### src/rtl/fp_seq_multiplier.sv
// Iterative IEEE-754 single-precision multiplier: 24 shift-add iterations,
// then a single normalise/round-to-nearest-even step. Fixed 25-edge latency.
module fp_seq_multiplier (
   input  logic        clk,
   input  logic        rst_n,
   input  logic        start,
   input  logic [31:0] a,
   input  logic [31:0] b,
   output logic        busy,
   output logic        done,
   output logic [31:0] p
);

   localparam logic [1:0] ST_IDLE = 2'd0;
   localparam logic [1:0] ST_MUL  = 2'd1;
   localparam logic [1:0] ST_NORM = 2'd2;

   logic [1:0]  state_reg;
   logic [31:0] a_reg;
   logic [31:0] b_reg;
   logic [47:0] acc_reg;
   logic [4:0]  cnt_reg;
   logic        busy_reg;
   logic        done_reg;
   logic [31:0] p_reg;

   logic [23:0] mant_a;
   logic [23:0] mant_b;
   logic [47:0] partial;
   logic [7:0]  exp_a;
   logic [7:0]  exp_b;
   logic        sign;
   logic [9:0]  exp_sum;
   logic [9:0]  exp_norm;
   logic [9:0]  exp_final;
   logic [22:0] frac_pre;
   logic [23:0] frac_rnd;
   logic [22:0] frac_final;
   logic        guard;
   logic        sticky;
   logic        round_up;
   logic [31:0] result_next;

   assign mant_a  = {1'b1, a_reg[22:0]};
   assign mant_b  = {1'b1, b_reg[22:0]};
   assign exp_a   = a_reg[30:23];
   assign exp_b   = b_reg[30:23];
   assign sign    = a_reg[31] ^ b_reg[31];
   assign partial = {24'd0, mant_a} << cnt_reg;
   // Biased sum kept in 10 bits so it can be read as signed for under/overflow
   assign exp_sum = {2'b00, exp_a} + {2'b00, exp_b} - 10'd127;

   always_comb begin
      frac_pre = acc_reg[45:23];
      guard    = acc_reg[22];
      sticky   = |acc_reg[21:0];
      exp_norm = exp_sum;
      if (acc_reg[47]) begin
         frac_pre = acc_reg[46:24];
         guard    = acc_reg[23];
         sticky   = |acc_reg[22:0];
         exp_norm = exp_sum + 10'd1;
      end
   end

   assign round_up   = guard & (sticky | frac_pre[0]);
   assign frac_rnd   = {1'b0, frac_pre} + {23'd0, round_up};
   assign exp_final  = exp_norm + {9'd0, frac_rnd[23]};
   assign frac_final = frac_rnd[23] ? 23'd0 : frac_rnd[22:0];

   always_comb begin
      result_next = {sign, exp_final[7:0], frac_final};
      if ((exp_a == 8'hFF && exp_b == 8'h00) || (exp_b == 8'hFF && exp_a == 8'h00)) begin
         result_next = 32'h7FC0_0000;
      end else if (exp_a == 8'hFF || exp_b == 8'hFF) begin
         result_next = {sign, 8'hFF, 23'd0};
      end else if (exp_a == 8'h00 || exp_b == 8'h00) begin
         result_next = {sign, 31'd0};
      end else if ($signed(exp_final) >= $signed(10'd255)) begin
         result_next = {sign, 8'hFF, 23'd0};
      end else if ($signed(exp_final) <= $signed(10'd0)) begin
         result_next = {sign, 31'd0};
      end
   end

   always_ff @(posedge clk) begin
      if (!rst_n) begin
         state_reg <= ST_IDLE;
         a_reg     <= 32'd0;
         b_reg     <= 32'd0;
         acc_reg   <= 48'd0;
         cnt_reg   <= 5'd0;
         busy_reg  <= 1'b0;
         done_reg  <= 1'b0;
         p_reg     <= 32'd0;
      end else begin
         case (state_reg)
            ST_IDLE: begin
               done_reg <= 1'b0;
               if (start) begin
                  a_reg     <= a;
                  b_reg     <= b;
                  acc_reg   <= 48'd0;
                  cnt_reg   <= 5'd0;
                  busy_reg  <= 1'b1;
                  state_reg <= ST_MUL;
               end
            end
            ST_MUL: begin
               if (mant_b[cnt_reg]) begin
                  acc_reg <= acc_reg + partial;
               end
               cnt_reg <= cnt_reg + 5'd1;
               if (cnt_reg == 5'd23) begin
                  state_reg <= ST_NORM;
               end
            end
            ST_NORM: begin
               p_reg     <= result_next;
               done_reg  <= 1'b1;
               busy_reg  <= 1'b0;
               state_reg <= ST_IDLE;
            end
            default: begin
               state_reg <= ST_IDLE;
               busy_reg  <= 1'b0;
               done_reg  <= 1'b0;
            end
         endcase
      end
   end

   assign busy = busy_reg;
   assign done = done_reg;
   assign p    = p_reg;

endmodule

### config.mk
export PLATFORM = asap7
export DESIGN_NAME = fp_seq_multiplier
export DESIGN_NICKNAME = d
export VERILOG_FILES = /design/src/rtl/fp_seq_multiplier.sv
export SDC_FILE = /design/constraint.sdc
export NUM_CORES = 1
export LEC_CHECK = 0
export CAP_MARGIN = 20
export CORE_ASPECT_RATIO = 0.6
export CORE_UTILIZATION = 43
export CORNER = BC
export CTS_BUF_LIST = BUFx2_ASAP7_75t_R BUFx4_ASAP7_75t_R BUFx8_ASAP7_75t_R
export DETAILED_ROUTE_END_ITERATION = 12
export DONT_BUFFER_PORTS = 1
export PLACE_DENSITY = 0.62
export REMOVE_ABC_BUFFERS = 1
export SLEW_MARGIN = 15
export SYNTH_ARGS = -nofsm -noshare
export SYNTH_HDL_FRONTEND = slang
export SYNTH_SLANG_ARGS = --single-unit
### constraint.sdc
# times in ps, capacitances in fF
create_clock -name clk -period 860 [get_ports clk]
set_clock_uncertainty 5 [all_clocks]
set_input_delay 172 -clock clk [delete_from_list [all_inputs] [get_ports clk]]
set_output_delay 172 -clock clk [all_outputs]
set_load 1 [all_outputs]
======== After elaboration in Yosys (flattened, before gate mapping) ========
Index checks and enable logic that the tools add are counted.
Widths: inputs -> output; s select.
storage, ports and cells
  flip-flop bits (word level) ............. 153
  input bits .............................. 67
  output and inout port bits .............. 34
operators by class
  add/subtract/negate cells ............... 7
  magnitude comparators ................... 3
  equal/unequal tests ..................... 8
  shift-type cells ........................ 1
  muxes and demuxes ....................... 23
  bitwise operators ....................... 4
  reductions and logical operators ........ 16
operators with widths
  kind                   count
  $mux 31                4
  $mux 48                2
  $pmux 48 s2            1
  $add 48x48->48         1
  $shl 24x5->48          1
  $mux 23                2
  $mux 32                1
  $add 23x1->24          1
  $reduce_or 23->1       1
  $reduce_or 22->1       1
  $eq 8x8->1 const B     2
  $logic_not 8->1        2
  $add 10x1->10          1
  $add 10x1->10 const B  1
  $ge 10x9->1 const B    1
  $le 10x1->1 const B    1
  $mux 10                1
  $pmux 5 s2             1
  $sub 9x7->10 const B   1
  $add 8x8->9            1
  $reduce_and 2->1       4
  $lt 5x6->1 const B     1
  $ne 2x2->1 const B     3
  $add 5x1->5 const B    1
  other kinds (18)       26

======== Longest topological paths before layout ========
Gate-level depths: netlist of the first run.
  depth after elaboration ................. 12
  gate-level depth with buffers ........... 17

======== Least setup slack after synthesis of the first run ========
No wires, ideal clock.
  path kind ............................... reg2reg
  start point ............................. register cnt_reg[2]
  end point ............................... register acc_reg[38]
  library setup time ...................... 15.1 ps
  data arrival time ....................... 416.7 ps
  required time ........................... 839.9 ps
  setup slack ............................. 423.1 ps
  stages on the path, launching flop included .. 18
  buffers on the path ..................... 3
  clock period less this slack ............ 436.9 ps
  path through ............................ DFFHQNx1 BUFx2 BUFx2 BUFx2 AND3x1 AND2x2 FAx1 INVx1 MAJx2 AO211x2 AO31x2 AO21x1 AOI221x1 OR4x1 AO21x1 NAND3x1 AND4x1 OA31x2
on the way
  cells in the longest elaborated chain, start to end .. 4
ends and longest elaborated chain
  element                                                 line      text
  from (decl)                                             22        logic [4:0] cnt_reg;
  from (signal assigned)                                  113       cnt_reg <= cnt_reg + 5'd1;
  $shl 24x5->48 / $bmux 1 s5 (equally long branches)      49, 110
  $add 48x48->48 / $mux 1 (equally long branches)         111, 110
  $mux 48 / $ne 2x2->1 (equally long branches)            --
  $pmux 48 s2 / $reduce_and 3->1 (equally long branches)  --
  to (signal assigned)                                    111       acc_reg <= acc_reg + partial;
  to (decl)                                               21        logic [47:0] acc_reg;
Parallel ways exist; a longest one is shown, timed or not. The select of a mux whose other input is x is not followed.
A chain may end at the register's enable or synchronous reset.

==> impl_metrics.py, run 1 <==
metrics = {
    "hold_path": {
        "min_path_type": "register to register",
        "whs_endpoint": "p[5]",
        "hold_depth": 1,
        "holdCritStartpoint": "p[5]",
    },
    "routing": {
        "m4_length_mm": 1.06,
        "drt-total-wl_mm": 6.29,
        "wl_m2_mm": 2.77,
        "drt-vias-per-instance": 9.44,
        "antenna_left": 0,
        "wire_per_inst_um": 3.18,
        "vias": 18689,
        "wl_m3_mm": 2.36,
        "drc": 0,
        "dr.pass1.iters": 4,
        "drt_iter0_markers": 614,
    },
    "layout": {
        "most-common-layout-cells": "OA211x2, AND2x2, DFFHQNx1, INVx1, NAND2x1",
        "drive_above_1_share_pct": 39.0,
        "multi_input_area_um2": 164,
        "largest_reg_flops": 48,
        "num_antenna_cells": 0,
        "finish.utilization_pct": 43.6,
        "layout_commonest_cell": "OA211x2",
        "area_delta_synth_final_pct": 0.534,
        "ff_latch_area_um2": 44.6,
        "fill_cells": 2642,
        "fin_nets": 1874,
    },
    "place": {
        "place_hpwl_mm": 4.81,
        "place.gp.congestion": 0.645,
        "portBuffers": 0,
        "place_ws_ps": 278,
    },
    "synth": {
        "ys_types": 49,
        "synthesis.instances": 1893,
        "yosysWarnings": 1,
        "ys_seq_area_share_pct": 19.9,
        "async_flop_share_pct": 0,
        "synth_ff_type": "DFFHQNx1",
        "yosys_register_bits": 153,
        "synth.avg_cell_area_um2": 0.118,
        "synthesis.area_um2": 224,
    },
    "sta": {
        "worst_slack_ps": 232,
        "maxSlewViolCount": 103,
        "finalSetupViolCount": 0,
        "final_hold_viol_count": 0,
        "rsz0062_at_grt": "no",
        "fmaxAchievable_ghz": 1.59,
        "period_minus_slack_ps": 628,
        "relSlewSlack_pct": -77.7,
        "fin_crit_sh_pct": 73.0,
        "tightest_slew_ps": 569,
        "finalSetupTns_ps": 0,
    },
    "die": {
        "rows": 65,
        "die_x_um": 31.5,
        "core_area_um2": 516,
        "dieHeight_um": 19.7,
        "pin_count": 101,
        "start_util_pct": 43.4,
        "die-area_um2": 619,
    },
    "clock_tree": {
        "clk_latency_ps": 56,
        "root_buffer": "BUFx8",
        "cts_setup_buffers": 0,
        "cts_tree": "built",
        "htreeDepth": 4,
        "clock_sinks": 153,
        "numCtsBuffers": 17,
        "cts_hold_buf": 0,
        "postCtsResizedCells": 0,
        "clk_pin_slew_ps": 13,
        "clk_path_buf_depth": 2,
    },
    "global_routing": {
        "grt_pass1_wl_mm": 9.08,
        "grt_pass1_vias": 15235,
        "track_usage_pct": 11.8,
        "overflow": 0,
        "grt_max_degree": 135,
    },
    "pwr": {
        "switching_share_pct": 33.3,
        "cellLeakagePower_uw": 0.161,
        "switching_power_uw": 248,
        "p_per_area_nw_per_um2": 3310,
        "power_frac_seq_pct": 39.7,
        "max-vdd-ir-drop_mv": 1.38,
        "p_comb_share_pct": 30.3,
        "internal-power_uw": 497,
        "fin_total_pwr_uw": 745,
        "clock_power_share_pct": 30.0,
    },
    "setup_path": {
        "r2r_cells": 15,
        "slowest_delay_ps": 173,
        "cp-start-kind": "primary input",
        "worstSetupEndpointType": "register",
        "cp_slowest_cell": "INVx1",
        "critical_path.reg2reg.endpoint": "acc_reg[36]",
        "crit_arrival_ps": 666,
        "r2r-start": "cnt_reg[0]",
        "cp-startpoint": "rst_n",
        "critical_path.max_fanout": 130,
        "crit_type": "primary input to register",
        "crit_required_ps": 898,
        "rrSetupSlack_ps": 252,
        "crit_chain": "BUFx16f, INVx1, AO21x1, OAI22x1",
    },
    "outcome": {
        "violations": "max-slew violations",
        "status": "finished with violations",
    },
    "job": {
        "maxCapViolCount": 0,
    },
}
power by group through the flow:
stage               clock network [uW]  logic (uW)  registers (uW)
detailed placement                   0         216             305
global placement                     0         214             304
finish                             223         226             296
CTS                                227         216             296
global route                       235         231             296
floorplan                            0         192             305
cell families (layout without fill, tap and decap cells):
group | after synthesis | in the layout | share of synthesized area, %
buffers and inverters | 268 | 191 | 7.01
adder cells (fa/ha/maj) | 28 | 28 | 1.77
flip-flops | 153 | 153 | 19.9
XOR/XNOR | 108 | 108 | 7.73
AO/OA/AOI/OAI | 632 | 632 | 34.1
AND/OR/NAND/NOR | 704 | 704 | 29.4
critical path, delay by kind of cell:
kind,cells,cell delay (ps)
AO/OA/AOI/OAI,2,111
buffers and inverters,2,189
how the worst max path moves through the flow:
stage | to | slack (ps) | cells after the start
after floorplan | acc_reg[36] | 180 | 13
after global placement | acc_reg[36] | 285 | 14
after detailed placement | acc_reg[36] | 278 | 15
after CTS | acc_reg[36] | 278 | 15
after global routing | acc_reg[36] | 250 | 15
final | p[2] | 232 | 4
synthesized netlist by cell type (21+ instances only):
master	number	area share, %
AND2x2	153	6.0
AND3x1	99	3.9
AND4x1	40	1.8
AO21x1	132	5.2
AO221x1	24	1.6
AO22x1	26	1.5
AOI21x1	39	2.0
BUFx2	111	3.6
DFFHQNx1	153	20
INVx1	146	2.9
MAJx2	24	1.4
NAND2x1	138	5.4
NOR2x1	56	2.2
OA211x2	155	8.1
OA21x2	104	4.7
OAI21x1	28	1.5
OAI22x1	24	1.6
OR2x2	57	2.2
OR3x1	82	3.2
XNOR2x2	87	6.2
XOR2x2	21	1.5
area by class of cell:
type | count | area share, %
Clock buffer | 22 | 1.57
Clock inverter | 10 | 0.376
Inverter | 147 | 2.86
Multi-Input combinational cell | 1472 | 72.7
Sequential cell | 153 | 19.8
Tap cell | 163 | 2.11
Timing Repair Buffer | 12 | 0.570
through the flow:
stage | hold WS, ps | instances | cell area, um2
6_report | 30.5 | 1979 | 225
5_1_grt | 31.1 | 1979 | 225
4_1_cts | 30.6 | 1978 | 225
3_5_place_dp | 30.4 | 1946 | 220
3_3_place_gp | 30.1 | 1946 | 220
2_1_floorplan | 29.3 | 1772 | 215
metal layers:
metal  part of all wire, %  track usage, %
M3                      38            17.8
M4                      17            6.17
M5                     1.5            1.48
M6                   0.064               0
M7                       0               0
M2                      44            32.8
Note: power is estimated with default switching activity, not from simulation.
==> inputs of run 2 (changes only) <==
Settings changed: ABC_AREA set to 1, PLACE_DENSITY 0.62 to 0.64.
Clock period 860 ps to 540 ps, I/O delays scaled along.
==> run 2 against run 1 <==
  * Largest cell class unchanged
  * Synthesized cell count up 24%
  * Power grew 68%
  * Global-route usage shrank 0.92 points
  * Critical path type is now register to register
  * The flow now finishes without violations
==> impl_metrics.py, run 2 <==
metrics = {
    "synth": {
        "synth_top_area_share_pct": 17.5,
        "netlist.top_cell.by_area": "DFFHQNx1",
        "async_flop_share_pct": 0,
        "yosys_register_bits": 153,
        "yosysWarnings": 1,
        "ys_types": 43,
        "synth.avg_cell_area_um2": 0.108,
        "synth_ff_type": "DFFHQNx1",
        "synth_area_leaders": "DFFHQNx1, OAI21x1, AOI21x1",
        "yosysMostFrequentCell": "INVx1",
        "synthesis.area_um2": 255,
        "ys_top_cells_by_count": "INVx1, NAND2x1, OAI21x1",
        "ys_seq_area_share_pct": 17.5,
        "synthesis.instances": 2355,
    },
    "layout": {
        "num_antenna_cells": 0,
        "area_delta_synth_final_pct": 1.24,
        "layout_commonest_cell": "INVx1",
        "drive_above_1_share_pct": 18.1,
        "stdcell_count": 2475,
        "fin_nets": 2360,
        "largest_reg_flops": 48,
        "most-common-layout-cells": "INVx1, NAND2x1, OAI21x1, AOI21x1, NOR2x1",
    },
    "clock_tree": {
        "clock_sinks": 153,
        "clk_pin_slew_ps": 15,
        "htreeDepth": 4,
        "cts_tree": "built",
        "cts_setup_buffers": 0,
        "root_buffer": "BUFx8",
        "cts_hold_buf": 0,
        "numCtsBuffers": 17,
        "postCtsResizedCells": 0,
        "clk_path_buf_depth": 2,
        "clk_latency_ps": 54,
    },
    "outcome": {
        "status": "finished clean",
    },
    "sta": {
        "final_hold_viol_count": 0,
        "tightest_slew_ps": 229,
        "fmaxAchievable_ghz": 2.05,
        "finalSetupViolCount": 0,
        "fin_crit_sh_pct": 90.2,
        "worst_slack_ps": 52.9,
        "period_minus_slack_ps": 487,
        "relSlewSlack_pct": 28.5,
        "maxSlewViolCount": 0,
        "rsz0062_at_grt": "no",
    },
    "setup_path": {
        "cp-start-kind": "register",
        "crit_type": "register to register",
        "worstSetupEndpointType": "register",
        "critical_path.reg2reg.endpoint": "acc_reg[38]",
        "crit_required_ps": 571,
        "crit_arrival_ps": 518,
        "r2r-start": "cnt_reg[0]",
        "critical_path.max_fanout": 66,
        "r2r_cells": 20,
        "rrSetupSlack_ps": 53,
    },
    "die": {
        "die_x_um": 33.4,
        "rows": 69,
        "core_area_um2": 584,
        "pin_count": 101,
        "die-area_um2": 696,
        "start_util_pct": 43.5,
        "dieHeight_um": 20.8,
    },
    "place": {
        "place_ws_ps": 88.6,
        "place_inst": 2443,
        "portBuffers": 0,
        "place.gp.congestion": 0.643,
        "place_hpwl_mm": 5.11,
    },
    "global_routing": {
        "grt_pass1_vias": 17143,
        "grt_max_degree": 85,
        "track_usage_pct": 10.9,
        "overflow": 0,
        "grt_pass1_wl_mm": 9.58,
    },
    "routing": {
        "drc": 0,
        "drt-total-wl_mm": 6.30,
        "drt-vias-per-instance": 7.96,
        "dr.pass1.iters": 4,
        "vias": 19693,
        "wire_per_inst_um": 2.54,
        "drt_iter0_markers": 347,
        "antenna_left": 0,
    },
    "hold_path": {
        "whs_endpoint": "p[30]",
        "hold_depth": 1,
        "holdCritStartpoint": "p[30]",
        "min_path_type": "register to register",
    },
    "job": {
        "maxCapViolCount": 0,
    },
    "pwr": {
        "max-vdd-ir-drop_mv": 2.04,
        "cellLeakagePower_uw": 0.167,
        "p_per_area_nw_per_um2": 4860,
    },
}
[run 2: worst max-delay path by stage]
stage / startpoint / endpoint / slack, ps / cells past startpoint
6_report: cnt_reg[0] / acc_reg[38] / 53 / 20
3_3_place_gp: cnt_reg[0] / acc_reg[47] / 89 / 20
3_5_place_dp: cnt_reg[0] / acc_reg[47] / 89 / 20
2_1_floorplan: cnt_reg[2] / acc_reg[12] / -340 / 8
5_1_grt: cnt_reg[0] / acc_reg[38] / 50 / 21
4_1_cts: cnt_reg[0] / acc_reg[38] / 81 / 21
[run 2: stage by stage]
| step | setup TNS [ps] | total power [uW] | hold WS [ps] | cell area (um2) | util [%] |
|---|---|---|---|---|---|
| global route | 0 | 1290 | 40.4 | 258 | 44.1 |
| CTS | 0 | 1250 | 38.3 | 258 | 44.1 |
| floorplan | -14984 | 857 | 35.8 | 245 | - |
| detailed placement | 0 | 883 | 37.5 | 253 | 43.2 |
| finish | 0 | 1250 | 37.8 | 258 | 44.1 |
| global placement | 0 | 880 | 37.5 | 253 | 43.2 |
[run 2: critical path: stages, from the launching register on]
cell and delay (ps):
DFFHQNx2 47, BUFx6f 27, BUFx3 48, NOR2x1 27, INVx1 13, AOI21x1 13, OA21x2 24, NAND2x1 11
NAND3x1 15, AOI21x1 19, NOR2x1 22, NAND2x1 21, NOR2x1 18, NAND2x1 17, NOR2x1 12, NAND2x1 10
NAND2x1 20, AND2x2 25, OAI21x1 9, NAND2x1 8, AOI21x1 9
[run 2: layer usage]
layer	track usage [%]	wire length, um	part of all wire [%]
M2	29.5	2710	43
M3	18.0	2540	40
M4	4.64	934	15
M5	1.23	105	1.7
M6	0	0	0
M7	0	0	0
[run 2: layout make-up]
type	instances	area [um2]
Clock buffer	21	3.57
Timing Repair Buffer	23	2.48
Inverter	348	15.5
Tap cell	173	5.04
Multi-Input combinational cell	1746	185
Sequential cell	153	44.7
Fill cell	3040	327
Clock inverter	11	1.47
[run 2: power by group]
group / internal (uW) / leakage (uW) / switching, uW
sequential: 448 / 0.0252 / 19.6
clock: 184 / 0.00391 / 196
combinational: 152 / 0.137 / 253
[run 2: cell families after synthesis]
| logic type | count (synthesis) | share of synthesized area, % |
|---|---|---|
| buffers and inverters | 456 | 9.80 |
| XOR/XNOR | 58 | 3.65 |
| adder cells (fa/ha/maj) | 7 | 0.475 |
| AND/OR/NAND/NOR | 772 | 28.7 |
| AO/OA/AOI/OAI | 909 | 39.9 |
| flip-flops | 153 | 17.5 |
==> inputs of run 3 (changes only) <==
Settings changed: PLACE_DENSITY 0.64 to 0.71.
==> run 3 against run 2 <==
  * Via count is 1.9% higher
  * Maximum frequency is 0.48% higher
  * Critical endpoint unchanged
  * Combinational power hardly changed
  * Non-clock buffer count is 4 lower
  * Clock-buffer cell count is 4 lower
  * Sequential power hardly changed
  * First-iteration DRC count is 50% higher
  * Die area stayed put
  * Clock power is 4% lower
==> impl_metrics.py, run 3 (synthesis results as in run 2) <==
metrics = {
    "hold_path": {
        "holdCritStartpoint": "p[29]",
        "hold_depth": 1,
        "whs_endpoint": "p[29]",
        "min_path_type": "register to register",
    },
    "sta": {
        "finalSetupViolCount": 0,
        "worst_slack_ps": 55.2,
        "fmaxAchievable_ghz": 2.06,
        "period_minus_slack_ps": 485,
        "tightest_slew_ps": 216,
        "final_hold_viol_count": 0,
        "relSlewSlack_pct": 32.6,
        "hold_ws_ps": 38.6,
        "fin_crit_sh_pct": 89.8,
        "rsz0062_at_grt": "no",
        "maxSlewViolCount": 0,
    },
    "clock_tree": {
        "cts_tree": "built",
        "postCtsResizedCells": 0,
        "htreeDepth": 4,
        "cts_hold_buf": 0,
        "clk_pin_slew_ps": 15,
        "clock_sinks": 153,
        "cts_setup_buffers": 0,
        "clk_path_buf_depth": 2,
        "numCtsBuffers": 17,
        "clk_latency_ps": 58,
        "root_buffer": "BUFx8",
    },
    "pwr": {
        "max-vdd-ir-drop_mv": 2.25,
        "fin_total_pwr_uw": 1240,
        "p_per_area_nw_per_um2": 4810,
        "cellLeakagePower_uw": 0.166,
    },
    "setup_path": {
        "r2r-start": "cnt_reg[0]",
        "rrSetupSlack_ps": 55,
        "critical_path.max_fanout": 51,
        "crit_required_ps": 574,
        "critical_path.reg2reg.endpoint": "acc_reg[38]",
        "r2r_cells": 19,
        "crit_arrival_ps": 519,
        "worstSetupEndpointType": "register",
        "crit_type": "register to register",
        "cp-start-kind": "register",
    },
    "die": {
        "die_x_um": 33.4,
        "die-area_um2": 696,
        "start_util_pct": 43.5,
        "pin_count": 101,
        "dieHeight_um": 20.8,
        "core_area_um2": 584,
        "rows": 69,
    },
    "layout": {
        "drive_above_1_share_pct": 18.0,
        "fin_nets": 2356,
        "fill_cells": 2843,
        "largest_reg_flops": 48,
        "num_antenna_cells": 0,
        "area_delta_synth_final_pct": 1.01,
        "most-common-layout-cells": "INVx1, NAND2x1, OAI21x1, AOI21x1, NOR2x1",
        "layout_commonest_cell": "INVx1",
        "final_area_um2": 257,
    },
    "routing": {
        "m4_length_um": 988,
        "drc": 0,
        "dr.pass1.iters": 4,
        "drt-vias-per-instance": 8.12,
        "vias": 20062,
        "wl_m2_mm": 2.54,
        "drt_iter0_markers": 520,
        "drt-total-wl_mm": 6.17,
        "wl_m3_mm": 2.54,
        "wire_per_inst_um": 2.50,
        "antenna_left": 0,
    },
    "global_routing": {
        "grtUsagem2_pct": 28.8,
        "grt.m4_usage_pct": 4.66,
        "overflow": 0,
        "gr-max-usage-layer": "M2",
        "grtUsagem3_pct": 17.5,
        "track_usage_pct": 10.6,
        "grt_pass1_wl_mm": 9.44,
        "grt_pass1_vias": 17118,
        "grt_max_degree": 85,
    },
    "place": {
        "place.gp.congestion": 0.635,
        "place_ws_ps": 91.0,
        "post_dp_cell_area_um2": 252,
        "portBuffers": 0,
        "place_hpwl_mm": 4.97,
    },
    "outcome": {
        "status": "finished clean",
    },
    "job": {
        "maxCapViolCount": 0,
    },
}
==> run 3: cell count changes in the layout (fill, tap and decap cells not counted), sizes merged <==
cell,previous run,this run
BUF,44,36
INV,357,361
==> run 3: cell type report <==
class,instances,area (um2),share of cell area [%]
multi-input cells,1746,185,71.9
flip-flops and latches,153,44.7,17.4
inverters,348,15.5,6.02
well taps,173,5.04,1.96
clock buffers,17,2.97,1.16
repair buffers,19,2.07,0.805
clock inverters,15,1.88,0.732
==> run 3: critical path, cell delays in order (launching register included) <==
cell and delay, ps:
DFFHQNx2 48, BUFx6f 26, NAND2x1 38, NAND2x1 11
NAND2x1 17, NOR2x1 20, OAI21x1 30, AOI21x1 28
XOR2x2 35, NOR2x1 18, NAND2x1 23, NOR2x1 14
NAND2x1 13, NAND2x1 14, NAND2x1 14, NAND2x1 21
AND2x2 25, OAI21x1 10, NAND2x1 8, AOI21x1 9
==> run 3: worst max-delay path by stage <==
stage / cells after the start / to / slack, ps / start
3_3_place_gp: 20 / acc_reg[47] / 95 / cnt_reg[0]
2_1_floorplan: 8 / acc_reg[12] / -340 / cnt_reg[2]
4_1_cts: 21 / acc_reg[38] / 87 / cnt_reg[0]
6_report: 19 / acc_reg[38] / 55 / cnt_reg[0]
3_5_place_dp: 20 / acc_reg[47] / 91 / cnt_reg[0]
5_1_grt: 21 / acc_reg[38] / 53 / cnt_reg[0]
==> run 3: metrics by stage <==
| step | instances | TNS [ps] | utilization (%) |
|---|---|---|---|
| 3_3_place_gp | 2439 | 0 | 43.2 |
| 4_1_cts | 2471 | 0 | 44.0 |
| 5_1_grt | 2471 | 0 | 44.0 |
| 2_1_floorplan | 2247 | -14984 | - |
| 6_report | 2471 | 0 | 44.0 |
| 3_5_place_dp | 2439 | 0 | 43.2 |
==> run 3: per-layer routing <==
metal  vias to the layer above  share of wire [%]
M1                        7558                  -
M2                       10854                 41
M3                        1527                 41
M4                         117                 16
M5                           6                1.6
M6                           0              0.065
M7                           -                  0
==> run 3: power breakdown <==
part / total (uW) / internal [uW] / switching, uW
Combinational: 403 / 152 / 251
Sequential: 468 / 448 / 19.8
Clock: 366 / 163 / 203
